**src/rtl/ram_dump_reader.sv**
```systemverilog
// ram_dump_reader: walks a RAM address range and streams each byte with its address over a valid/ready port.
module ram_dump_reader #(
    parameter logic [3:0] START_ADDR  = 4'h0,
    parameter logic [3:0] END_ADDR    = 4'hF,
    parameter bit         AUTO_ON_HLT = 1'b1
) (
    input  logic       clk,
    input  logic       reset,
    input  logic       start,
    input  logic       HLT,
    output logic       mem_rd,
    output logic [3:0] mem_addr,
    input  logic [7:0] mem_data,
    output logic [7:0] dout,
    output logic [3:0] dout_addr,
    output logic       dout_valid,
    input  logic       dout_ready,
    output logic       busy,
    output logic       done
);
    typedef enum logic [2:0] {IDLE, REQ, CAPT, SEND, FIN} state_t;
    state_t state, next;
    logic [3:0] cnt;
    logic hlt_q, trigger;
    always_comb begin
        next = state;
        trigger = start || (AUTO_ON_HLT && HLT && !hlt_q);
        case (state)
            IDLE:    next = trigger ? REQ : IDLE;
            REQ:     next = CAPT;
            CAPT:    next = SEND;
            SEND:    next = !dout_ready ? SEND : (cnt == END_ADDR ? FIN : REQ);
            FIN:     next = IDLE;
            default: next = IDLE;
        endcase
        // Outputs are gated by reset so they read 0 even before the first reset edge.
        mem_rd = reset && state == REQ;
        mem_addr = mem_rd ? cnt : 4'h0;
        dout_valid = reset && state == SEND;
        busy = reset && state != IDLE;
        done = reset && state == FIN;
    end
    always_ff @(posedge clk) begin
        if (!reset) begin
            state <= IDLE;
            cnt <= 4'h0;
            dout <= 8'h00;
            dout_addr <= 4'h0;
            hlt_q <= 1'b0;
        end else begin
            state <= next;
            hlt_q <= HLT;
            if (state == IDLE && trigger)
                cnt <= START_ADDR;
            else if (state == SEND && dout_ready && cnt != END_ADDR)
                cnt <= cnt + 4'd1;
            if (state == CAPT) begin
                dout <= mem_data;
                dout_addr <= cnt;
            end
        end
    end
endmodule

```
**config.mk**
```make
export PLATFORM = asap7
export DESIGN_NAME = ram_dump_reader
export DESIGN_NICKNAME = d
export VERILOG_FILES = /design/src/rtl/ram_dump_reader.sv
export SDC_FILE = /design/constraint.sdc
export NUM_CORES = 1
export LEC_CHECK = 0
export BUFFER_PORTS_ARGS = -buffer_cell BUFx2_ASAP7_75t_R
export CORE_ASPECT_RATIO = 1.25
export CORE_MARGIN = 1
export CORE_UTILIZATION = 35
export CORNER = WC
export DETAILED_ROUTE_END_ITERATION = 6
export SLEW_MARGIN = 20
export SYNTH_ARGS = -nofsm -noshare
export SYNTH_HDL_FRONTEND = slang
export SYNTH_SLANG_ARGS = --single-unit
```
**constraint.sdc**
```tcl
# times in ps, capacitances in fF
create_clock -name clk -period 320 [get_ports clk]
set_clock_uncertainty 10 [all_clocks]
set_input_delay 16 -clock clk [delete_from_list [all_inputs] [get_ports clk]]
set_output_delay 16 -clock clk [all_outputs]
set_load 2 [all_outputs]
```
### Yosys cells after proc, flatten, opt, wreduce, memory -nomap -nowiden

Cells that the tools add are included.

| storage, ports and cells | value |
|---|---|
| bits of input ports | 13 |
| register bits after elaboration | 20 |
| output and inout port bits | 20 |
| word-level logic and storage cells | 31 |

| cells by class | value |
|---|---|
| reductions and logical operators | 13 |
| bitwise operators | 1 |
| equal/unequal tests | 6 |
| mux-type cells | 5 |
| add/subtract/negate cells | 1 |

Operator list:

| kind | number |
|---|---|
| $pmux 3 s4 | 1 |
| $logic_and 1x1->1 | 8 |
| $eq 3x2->1 const B | 2 |
| $mux 3 | 2 |
| $add 4x1->4 const B | 1 |
| $eq 4x4->1 const B | 1 |
| $mux 4 | 1 |
| $ne 4x4->1 const B | 1 |
| $eq 3x1->1 const B | 1 |
| $eq 3x3->1 const B | 1 |
| $logic_not 3->1 | 1 |
| $reduce_bool 3->1 | 1 |
| $reduce_or 2->1 | 1 |
| $logic_not 1->1 | 1 |
| $logic_or 1x1->1 | 1 |
| $mux 1 | 1 |
| $not 1->1 | 1 |

### Longest topological paths before layout

Gate-level depths: netlist of run 1.

| depth | value |
|---|---|
| depth in word-level cells | 5 |
| mapped depth | 7 |
| depth with buffers taken out | 4 |

### Least setup slack after synthesis of run 1

No wires, ideal clock.

| timing path | value |
|---|---|
| kind | register to register |
| start | register state[2] |
| end | register dout_addr[2] |
| stages on the path, launching flop included | 8 |
| required time | 283.2 ps |
| path buffers | 3 |
| setup time | 26.8 ps |
| data arrival time | 314.4 ps |
| clock period less this slack | 351.2 ps |
| setup slack | -31.2 ps |
| path through | DFFHQNx1 INVx3 OR3x1 BUFx6f BUFx12f NAND2x1 OA211x2 BUFx6f |

| between the ends | value |
|---|---|
| cells in the longest elaborated chain, start to end | 1 |

Ends and longest elaborated chain:

| element | line | source |
|---|---|---|
| start: declaration | 22 | `state_t state, next;` |
| start signal: assignment | 51 | `state <= next;` |
| $eq 3x2->1 | 57 | `if (state == CAPT) begin` |
| end signal: assignment | 59 | `dout_addr <= cnt;` |
| end: declaration | 15 | `output logic [3:0] dout_addr,` |

No other way between the ends.
A chain may end at the register's enable or synchronous reset.

### Worst setup path after layout of run 1

| timing path | value |
|---|---|
| start | register state[2] |
| end | output port mem_addr[0] |

| between the ends | value |
|---|---|
| cells in the longest elaborated chain, start to end | 3 |

Ends and longest elaborated chain:

| element | line | source |
|---|---|---|
| $eq 3x1->1 | 37 | `mem_rd = reset && state == REQ;` |
| $logic_and 1x1->1 | 37 |  |
| $mux 4 | 38 | `mem_addr = mem_rd ? cnt : 4'h0;` |
| end: declaration | 12 | `output logic [3:0] mem_addr,` |

No other way between the ends.

==> out/results.ini, run 1 <==
[worst_hold_path]
worstHoldEndpoint=state[1]$_SDFF_PN0_
hold-path-cell-count=2
worst_hold_path_type=primary input to flip-flop
min_from=reset

[timing]
max-slew-margin-rel=0.7951
worst_slew_pin_slew_ps=65.58
whs_ps=-21.21
post-route-worst-setup-slack_ps=-46.87
timing.fmax_mhz=2726
rsz0062_at_grt=true
setup-tns-final_ps=-721.3
final.min_clock_period_ps=366.9
finalSetupViolations=26
number_of_pins_with_negative_max_slew_slack_in_the_final_report=0
layout_worst_path_cycle_share=1.146
final-hold-violation-count=1

[worst_setup_path]
r2r_setup_slack_ps=-32
crit_family=simple AND/OR/NAND/NOR gates
crit_path_cell_chain=BUFx3 -> NAND2x2 -> OR3x2 -> NOR2x1 -> BUFx3
worst_ep_arrival_time_ps=341
worstPathMaxFanout=5
reg2reg_depth=7
reg2reg_to=dout_addr[0]$_SDFFE_PN0P_
critical_path.startpoint_type=flip-flop
timing.critical_path.buf_inv=2
worstSetupPathType=flip-flop to primary output
worst_path_max_delay_cell=DFFHQNx1_ASAP7_75t_R
timing.critical_path.mode_cell=BUFx3_ASAP7_75t_R
worstPathRequired_ps=294
regToRegStartpoint=state[2]$_SDFF_PN0_
critical_path.endpoint_type=primary output
max_stage_delay_ps=93

[synth]
ys_seq_area_frac=0.3781
combinational_family_with_the_most_area_after_synthesis=buffers and inverters
synth.ff_latch_count=20
synthDistinctLibCells=21
synth.area.top_cells=DFFHQNx1_ASAP7_75t_R 38%, BUFx6f_ASAP7_75t_R 12%, OA211x2_ASAP7_75t_R 11%
syn_nets=131
postSynthAreaPerCell_um2=0.1307
synthesis.yosys.warnings=1
synthDominantCellAreaShare=0.3781
synthesis.instances=118
synth_xor_area_frac=0.01040
synth_simple_gate_area_share=0.2202
cell_taking_the_most_area_after_synthesis=DFFHQNx1_ASAP7_75t_R
syn-cell-area_um2=15.43
synth-compound-area-share=0.1541
adder_cell_area_share_of_the_yosys_netlist=0

[layout]
area_delta_synth_final_pct=34.31
finalNetCount=192
diodes=0
layout_cell_share_with_drive_strength_beyond_1=0.5955
non_filler_cells_final=232

[run_status]
status=complete, but fails checks
violations=negative hold slack, negative setup slack

[cts]
cts_buffer_depth=2
cts.sink_count=20
htree_levels=1
clock_tree_from_tritoncts=built
root_buffer_cell=BUFx2_ASAP7_75t_R
tritoncts.num_buffers=3
cts.reportedPaths.clkPinSlew_ps=59
worst_skew_pair.late_latency_ps=71

[die]
coreArea_um2=42.91
num_rows=27
initial_core_util=0.3595
ioPinCount=33
chipHeight_um=9.421
die_width_um=7.937
total_die_area_um2=74.77

[pwr]
totalPowerFinal_w=0.0001381
leakagePower_nw=290.1
maximum_resistive_drop_on_vdd_mv=3.511
pwr_density_cell_nw_per_um2=6666

[place]
place.gp.congestion=0.5114
place_hpwl_um=206.1
dp_slack_ps=7.487
numPlacedInstances=197
place.port_buffers=32

[global_route]
grt_m2_use=0.1031
grt_first_pass_wirelength_um=463
total_overflow_reported_by_the_global_router=0
grt_util_all_layers=0.04891
globalRoutem3Util=0.09226
grt_pass1_vias=1104
maximum_number_of_pins_on_one_net_before_global_route_repair=25
m4_usage=0.02091
globalRoute.busiestLayer=M2

[route]
routed_via_count=1150
drtPass1Iterations=2
drt_drc_violations_left=0
drt_iter0_markers=19
antenna_violating_nets_post_route=0
post_drt_wl_per_cell_um=1.319
post_drt_via_cell_ratio=4.957
totalWireLength_um=306

[flow_run]
max_cap_viols=0

-- how the worst max path moves through the flow --
stage / startpoint / to / slack, ps / depth (start not counted)
final: state[2]$_SDFF_PN0_ / mem_addr[0] / -47 / 5
after CTS: state[2]$_SDFF_PN0_ / mem_addr[0] / -42 / 5
after global placement: state[2]$_SDFF_PN0_ / cnt[0]$_SDFFE_PP0P_ / 11 / 4
after detailed placement: state[2]$_SDFF_PN0_ / cnt[1]$_SDFFE_PP0P_ / 7 / 4
after floorplan: state[0]$_SDFF_PN0_ / dout_addr[2]$_SDFFE_PN0P_ / -30 / 7
after global routing: state[2]$_SDFF_PN0_ / mem_addr[0] / -56 / 5
-- synth_stat cells --
library cell / instances
DFFHQNx1_ASAP7_75t_R: 20
INVx1_ASAP7_75t_R: 19
NAND2x1_ASAP7_75t_R: 15
OA211x2_ASAP7_75t_R: 14
BUFx6f_ASAP7_75t_R: 13
AND3x1_ASAP7_75t_R: 6
NOR2x1_ASAP7_75t_R: 6
AOI21x1_ASAP7_75t_R: 4
AND4x2_ASAP7_75t_R: 3
BUFx3_ASAP7_75t_R: 3
AND2x2_ASAP7_75t_R: 2
AO21x1_ASAP7_75t_R: 2
BUFx12f_ASAP7_75t_R: 2
OR3x1_ASAP7_75t_R: 2
AND4x1_ASAP7_75t_R: 1
BUFx2_ASAP7_75t_R: 1
INVx3_ASAP7_75t_R: 1
OA21x2_ASAP7_75t_R: 1
OR3x4_ASAP7_75t_R: 1
OR4x1_ASAP7_75t_R: 1
XNOR2x2_ASAP7_75t_R: 1
-- metrics by stage --
step,instance area [µm²],util
after CTS,19.57,0.4560
after global placement,17.63,0.4108
after floorplan,15.43,-
after global routing,20.72,0.4828
after detailed placement,17.63,0.4108
final,20.72,0.4828
-- per-layer routing --
metal,vias up,routed length (µm)
M5,0,10
M2,588,121
M3,59,150
M6,0,0
M4,15,24
M1,488,-
M7,-,0
-- power breakdown --
group	switching (W)	leakage (nW)	internal (W)
logic	0.0000177	233	0.0000226
clock network	0.0000197	3.89	0.00000871
registers	0.00000342	53.2	0.0000657
total	0.0000408	290	0.0000970
-- logic make-up after synthesis --
| family | Yosys count |
|---|---|
| flip-flops | 20 |
| AO/OA/AOI/OAI | 21 |
| buffers and inverters | 39 |
| AND/OR/NAND/NOR | 37 |
| XOR/XNOR | 1 |
-- sequential cells by signal, indices dropped and copies added, names as in the netlist --
register	flops
hlt_q	1
state	3
dout	8
dout_addr	4
cnt	4
-- repair_timing --
item / 4_1_cts / 5_1_grt
cloned: 0 / 2
hold buffers: 13 / 7
endpoints found under the hold margin: 12 / 8
setup endpoints to repair: 8 / 24
gates resized for setup: 13 / 7
pin swaps: 6 / 1
setup buffers: 7 / 3
-- final cells by class --
class | count | area (µm²)
sequential | 20 | 5.832
clock buffer | 3 | 0.2187
timing repair buffer | 75 | 5.978
clock inverter | 1 | 0.07290
fill | 231 | 22.19
multi-input combinational | 59 | 6.124
inverter | 20 | 0.9185
tap | 54 | 1.575
-- layout by cell type (no fill, tap or decap), types with 4 or more instances in the layout --
cell / instances
BUFx2_ASAP7_75t_R: 59
BUFx3_ASAP7_75t_R: 15
NOR2x1_ASAP7_75t_R: 6
AND3x1_ASAP7_75t_R: 5
DFFHQNx1_ASAP7_75t_R: 20
NAND2x1_ASAP7_75t_R: 14
BUFx6f_ASAP7_75t_R: 4
OA211x2_ASAP7_75t_R: 14
INVx1_ASAP7_75t_R: 18
AOI21x1_ASAP7_75t_R: 4
Power figures use the tool's default switching activity.
==> run 2, diff against run 1 <==
--- a/config.mk
+++ b/config.mk
@@ -8,9 +8,10 @@
 export BUFFER_PORTS_ARGS = -buffer_cell BUFx2_ASAP7_75t_R
 export CORE_ASPECT_RATIO = 1.25
 export CORE_MARGIN = 1
-export CORE_UTILIZATION = 35
+export CORE_UTILIZATION = 45
 export CORNER = WC
 export DETAILED_ROUTE_END_ITERATION = 6
+export PLACE_DENSITY = 0.74
 export SLEW_MARGIN = 20
 export SYNTH_ARGS = -nofsm -noshare
 export SYNTH_HDL_FRONTEND = slang
==> out/results.ini, run 2 (synthesis results as in run 1) <==
[timing]
whs_ps=2.926  ; +24.14 ps
max-slew-margin-rel=0.8196  ; +0.02448
final.min_clock_period_ps=354.3  ; -12.54 ps
post-route-worst-setup-slack_ps=-34.34  ; +12.54 ps
timing.fmax_mhz=2822  ; +3.5%
rsz0062_at_grt=true
worst_slew_pin_slew_ps=57.74  ; -7.832 ps
finalSetupViolations=25  ; -3.8%
final-hold-violation-count=0  ; -1
setup-tns-final_ps=-482.0  ; +239.3 ps
number_of_pins_with_negative_max_slew_slack_in_the_final_report=0  ; unchanged
layout_worst_path_cycle_share=1.107  ; -0.03918

[layout]
layout_cell_share_with_drive_strength_beyond_1=0.6196  ; +0.02406
area_delta_synth_final_pct=36.67
finalNetCount=198  ; +3.1%
post-route-cell-area_um2=21.08  ; +1.8%
non_filler_cells_final=230  ; -0.86%
largestRegisters=dout (8), cnt (4), dout_addr (4)
largest_reg_flops=8  ; unchanged
mostFrequentLayoutCells=62 x BUFx2_ASAP7_75t_R, 20 x DFFHQNx1_ASAP7_75t_R, 18 x INVx1_ASAP7_75t_R
num-fill-cells=169  ; -27%
max_flop_register=dout
commonest_non_fill_non_tap_cell_in_the_layout=BUFx2_ASAP7_75t_R
diodes=0  ; unchanged

[place]
placement.cell_area_um2=17.23  ; -2.2%
place_hpwl_um=196.6  ; -4.6%
numPlacedInstances=188  ; -4.6%
place.port_buffers=32  ; unchanged
place.gp.congestion=0.4833  ; -5.5%

[worst_setup_path]
critical_path.startpoint_type=flip-flop
regToRegStartpoint=state[0]$_SDFF_PN0_
critical_path.endpoint_type=primary output
max_stage_delay_ps=93  ; about the same
reg2reg_to=state[2]$_SDFF_PN0_
timing.critical_path.buf_inv=3  ; +1
worstPathMaxFanout=5  ; unchanged
reg2reg_depth=7  ; unchanged
worst_path_max_delay_cell=DFFHQNx1_ASAP7_75t_R
timing.critical_path.mode_cell=BUFx3_ASAP7_75t_R
worstSetupPathType=flip-flop to primary output
worst_ep_arrival_time_ps=328  ; -13 ps
crit_path_cell_chain=BUFx3 -> INVx2 -> OR3x2 -> NOR2x1 -> BUFx3
worst_setup_path_startpoint=state[1]$_SDFF_PN0_
r2r_setup_slack_ps=-27  ; +5 ps
crit_family=flip-flops
worstPathRequired_ps=294  ; about the same

[die]
chipHeight_um=8.545  ; -9.3%
total_die_area_um2=61.83  ; -17%
ioPinCount=33  ; unchanged
num_rows=23  ; -15%
die_width_um=7.236  ; -8.8%
coreArea_um2=32.19  ; -25%
initial_core_util=0.4792  ; +0.1197

[route]
drtPass1Iterations=2  ; unchanged
antenna_violating_nets_post_route=0  ; unchanged
drt_drc_violations_left=0  ; unchanged
post_drt_wl_per_cell_um=1.300  ; -1.4%
post_drt_via_cell_ratio=5.200  ; +4.9%
routed_via_count=1196  ; +4.0%
totalWireLength_um=299  ; -2.3%
drt_iter0_markers=26  ; +7

[cts]
tritoncts.num_buffers=3  ; unchanged
worst_skew_pair.late_latency_ps=71  ; about the same
root_buffer_cell=BUFx2_ASAP7_75t_R
cts_buffer_depth=2  ; unchanged
htree_levels=1  ; unchanged
cts.reportedPaths.clkPinSlew_ps=56  ; -3 ps
clock_tree_from_tritoncts=built
cts.sink_count=20  ; unchanged

[worst_hold_path]
min_from=mem_data[6]
hold-path-cell-count=3  ; +1
worstHoldEndpoint=dout[6]$_SDFFE_PN0P_
worst_hold_path_type=primary input to flip-flop

[global_route]
total_overflow_reported_by_the_global_router=0  ; unchanged
grt_pass1_vias=1166  ; +5.6%
maximum_number_of_pins_on_one_net_before_global_route_repair=14  ; -44%
grt_first_pass_wirelength_um=479  ; +3.5%
grt_util_all_layers=0.06004  ; +0.01114

[run_status]
status=complete, but fails checks
violations=negative setup slack

[flow_run]
max_cap_viols=0  ; unchanged

[pwr]
maximum_resistive_drop_on_vdd_mv=4.002  ; +14%
leakagePower_nw=301.1  ; +3.8%
totalPowerFinal_w=0.0001415  ; +2.4%
pwr_density_cell_nw_per_um2=6710  ; +0.66%

-- run 2: per-stage QoR --
| stage | utilization | worst slack (ps) |
|---|---|---|
| after floorplan | - | -30.00 |
| after global placement | 0.5353 | 6.732 |
| after detailed placement | 0.5353 | 2.341 |
| after CTS | 0.6313 | -32.59 |
| after global routing | 0.6549 | -43.35 |
| final | 0.6549 | -34.34 |
-- run 2: worst max-delay path by stage --
stage	end	slack [ps]	cells after the start
floorplan	dout_addr[2]$_SDFFE_PN0P_	-30	7
CTS	mem_addr[2]	-33	4
detailed placement	dout[5]$_SDFFE_PN0P_	2	5
global route	dout_valid	-43	5
finish	mem_addr[2]	-34	5
global placement	dout_addr[0]$_SDFFE_PN0P_	7	5
-- run 2: layout make-up --
class / instances / area [µm²] / area share
Clock buffer: 3 / 0.2187 / 0.01037
Clock inverter: 1 / 0.07290 / 0.003458
Inverter: 20 / 0.9185 / 0.04357
Multi-Input combinational cell: 59 / 6.182 / 0.2932
Sequential cell: 20 / 5.832 / 0.2766
Tap cell: 46 / 1.341 / 0.06362
Timing Repair Buffer: 81 / 6.517 / 0.3091
-- run 2: metal layers --
metal / vias up / routed length [µm] / GRT usage / part of all wire
M2: 610 / 109 / 0.1188 / 0.36
M3: 71 / 142 / 0.1219 / 0.47
M6: 0 / 0 / 0 / 0
M5: 0 / 12 / 0.02110 / 0.040
M7: - / 0 / 0 / 0
M4: 15 / 34 / 0.03175 / 0.11
M1: 500 / - / - / -
-- run 2: repair_timing --
action	CTS	global route
cloned	2	0
hold buffers	16	8
hold endpoints to repair	14	8
pin swaps	15	4
setup endpoints to repair	19	25
resized for setup	25	2
setup buffers	10	2
-- run 2: worst reg2reg max path, stage delays in order (launching register included) --
cell and delay [ps]:
DFFHQNx1_ASAP7_75t_R 98, BUFx3_ASAP7_75t_R 42, NOR2x2_ASAP7_75t_R 17, BUFx3_ASAP7_75t_R 28
AND3x1_ASAP7_75t_R 40, BUFx2_ASAP7_75t_R 31, BUFx3_ASAP7_75t_R 23, AND4x1_ASAP7_75t_R 44
-- run 2: where the power goes --
group          internal, W  switching, W
clock           0.00000869     0.0000188
sequential       0.0000656    0.00000344
combinational    0.0000254     0.0000192
==> run 3, diff against run 2 <==
--- a/config.mk
+++ b/config.mk
@@ -7,9 +7,9 @@
 export LEC_CHECK = 0
 export BUFFER_PORTS_ARGS = -buffer_cell BUFx2_ASAP7_75t_R
 export CORE_ASPECT_RATIO = 1.25
-export CORE_MARGIN = 1
 export CORE_UTILIZATION = 45
 export CORNER = WC
+export CTS_BUF_LIST = BUFx8_ASAP7_75t_R
 export DETAILED_ROUTE_END_ITERATION = 6
 export PLACE_DENSITY = 0.74
 export SLEW_MARGIN = 20
==> out/results.ini, run 3 (synthesis results as in run 1) <==
[run_status]
status=complete, but fails checks
violations=negative setup slack

[worst_setup_path]
worstSetupPathType=flip-flop to flip-flop
max_stage_delay_ps=82  ; -11 ps
worst_path_max_delay_cell=DFFHQNx1_ASAP7_75t_R
worstPathMaxFanout=6  ; +1
timing.critical_path.mode_cell=BUFx6f_ASAP7_75t_R
timing.critical_path.buf_inv=3  ; unchanged
critical_path.startpoint_type=flip-flop
critical_path.endpoint_type=flip-flop
crit_family=buffers and inverters
worstPathRequired_ps=356  ; +62 ps
worst_ep_arrival_time_ps=371  ; +43 ps
crit_path_cell_chain=BUFx3 -> BUFx6f -> OR3x1 -> BUFx6f -> NAND2x1 -> OA211x2

[pwr]
maximum_resistive_drop_on_vdd_mv=4.493  ; +12%
combinationalPowerShare=0.269  ; -0.048
netSwitchingFraction=0.2604  ; -0.03267
p_int_w=0.0001155  ; +16%
totalPowerFinal_w=0.0001566  ; +11%
pwr_density_cell_nw_per_um2=7756  ; +16%
power_frac_clock=0.288  ; +0.093
power.sequential.fraction=0.443  ; -0.046
p_switching_w=0.00004079  ; -1.6%
leakagePower_nw=288.7  ; -4.1%

[timing]
timing.fmax_mhz=2983  ; +5.7%
worst_slew_pin_slew_ps=59.65  ; +1.909 ps
number_of_pins_with_negative_max_slew_slack_in_the_final_report=0  ; unchanged
final.min_clock_period_ps=335.2  ; -19.11 ps
post-route-worst-setup-slack_ps=-15.23  ; +19.11 ps
layout_worst_path_cycle_share=1.048  ; -0.05971
finalSetupViolations=19  ; -24%
rsz0062_at_grt=true
final-hold-violation-count=0  ; unchanged
max-slew-margin-rel=0.8136  ; -0.005965
setup-tns-final_ps=-237.3  ; +244.7 ps

[route]
route.layer.m2.wl_um=97  ; -11%
wire_length_on_m3_um=136  ; -4.2%
drt_iter0_markers=21  ; -19%
top_signal_layer_used=M5
routed_via_count=1116  ; -6.7%
post_drt_wl_per_cell_um=1.318  ; +1.4%
totalWireLength_um=282  ; -5.7%
post_drt_via_cell_ratio=5.215  ; +0.29%
m4RoutedLength_um=34  ; unchanged
antenna_violating_nets_post_route=0  ; unchanged
drt_drc_violations_left=0  ; unchanged
drtPass1Iterations=2  ; unchanged

[worst_hold_path]
worst_hold_path_type=primary input to flip-flop

[layout]
largestRegisters=dout (8), cnt (4), dout_addr (4)
largest_reg_flops=8  ; unchanged
finalNetCount=182  ; -8.1%
num-fill-cells=172  ; +1.8%
non_filler_cells_final=214  ; -7.0%
area_delta_synth_final_pct=30.90
layout_cell_share_with_drive_strength_beyond_1=0.5774  ; -0.04218
commonest_non_fill_non_tap_cell_in_the_layout=BUFx2_ASAP7_75t_R
diodes=0  ; unchanged
mostFrequentLayoutCells=45 x BUFx2_ASAP7_75t_R, 20 x DFFHQNx1_ASAP7_75t_R, 18 x INVx1_ASAP7_75t_R
max_flop_register=dout

[cts]
root_buffer_cell=BUFx8_ASAP7_75t_R
clock_tree_from_tritoncts=built
cts.sink_count=20  ; unchanged
cts.reportedPaths.clkPinSlew_ps=22  ; -33 ps
cts_buffer_depth=2  ; unchanged
worst_skew_pair.late_latency_ps=64  ; -7 ps
htree_levels=1  ; unchanged
tritoncts.num_buffers=3  ; unchanged

[die]
initial_core_util=0.4792  ; unchanged
die_width_um=7.236  ; unchanged
ioPinCount=33  ; unchanged
total_die_area_um2=61.83  ; unchanged
num_rows=23  ; unchanged
chipHeight_um=8.545  ; unchanged
coreArea_um2=32.19  ; unchanged

[global_route]
grt_first_pass_wirelength_um=443  ; -7.5%
grt_util_all_layers=0.05607  ; -0.003972
total_overflow_reported_by_the_global_router=0  ; unchanged
maximum_number_of_pins_on_one_net_before_global_route_repair=25  ; +11
grt_pass1_vias=1096  ; -6.0%

[place]
place_hpwl_um=196.6  ; unchanged
numPlacedInstances=188  ; unchanged
place.port_buffers=32  ; unchanged
place.gp.congestion=0.4833  ; unchanged

[flow_run]
max_cap_viols=0  ; unchanged

==> run 3: cell types whose count changed in the layout (fill, tap and decap cells not counted), sizes merged <==
cell	change
BUF	-16
==> run 3: cell type report <==
class / count / area [µm²] / share of cell area
Sequential cell: 20 / 5.832 / 0.2888
Timing Repair Buffer: 65 / 5.380 / 0.2664
Clock inverter: 1 / 0.07290 / 0.003610
Inverter: 20 / 0.9185 / 0.04549
Tap cell: 46 / 1.341 / 0.06643
Multi-Input combinational cell: 59 / 6.124 / 0.3032
Clock buffer: 3 / 0.5249 / 0.02599
==> run 3: timing repair <==
item                                   CTS  global route
pin swaps                                3            12
cloned                                   0             2
setup endpoints to repair                6            24
gates resized for setup                 11            15
endpoints found under the hold margin   13             0
setup buffers                            8             0
hold buffers                            12             0
==> run 3: power groups by stage <==
stage,registers [W],clock network [W],logic (W)
after global placement,0.0000719,0,0.0000317
after detailed placement,0.0000719,0,0.0000323
after floorplan,0.0000719,0,0.0000350
after CTS,0.0000694,0.0000455,0.0000381
final,0.0000695,0.0000450,0.0000421
after global routing,0.0000698,0.0000477,0.0000440
==> run 3: final timing paths <==
kind | startpoint | end | slack, ps | cells past startpoint
setup / recovery | state[1]$_SDFF_PN0_ | dout[7]$_SDFFE_PN0P_ | -15 | 6
hold / removal | dout_ready | state[2]$_SDFF_PN0_ | 4 | 3
setup reg to reg | state[1]$_SDFF_PN0_ | dout[7]$_SDFFE_PN0P_ | -15 | 6
hold reg to reg | state[2]$_SDFF_PN0_ | state[0]$_SDFF_PN0_ | 95 | 2
==> run 3: metal layers <==
metal | vias to the layer above | GRT usage
M6 | 0 | 0
M7 | - | 0
M4 | 16 | 0.03106
M3 | 67 | 0.1072
M1 | 468 | -
M2 | 565 | 0.1083
M5 | 0 | 0.03024
==> run 3: worst min-delay path: cells and delay by family <==
family | cells | cell delay [ps]
buf+inv | 2 | 55
simple gates | 1 | 27
==> run 3: stage by stage <==
step	hold slack, ps	cell area, µm²	worst slack [ps]	utilization
after floorplan	10.17	15.43	-30.00	-
after CTS	3.461	19.49	-16.56	0.6055
after detailed placement	46.02	17.23	2.341	0.5353
final	3.962	20.19	-15.23	0.6273
after global routing	3.150	20.19	-23.45	0.6273
after global placement	45.60	17.23	6.732	0.5353
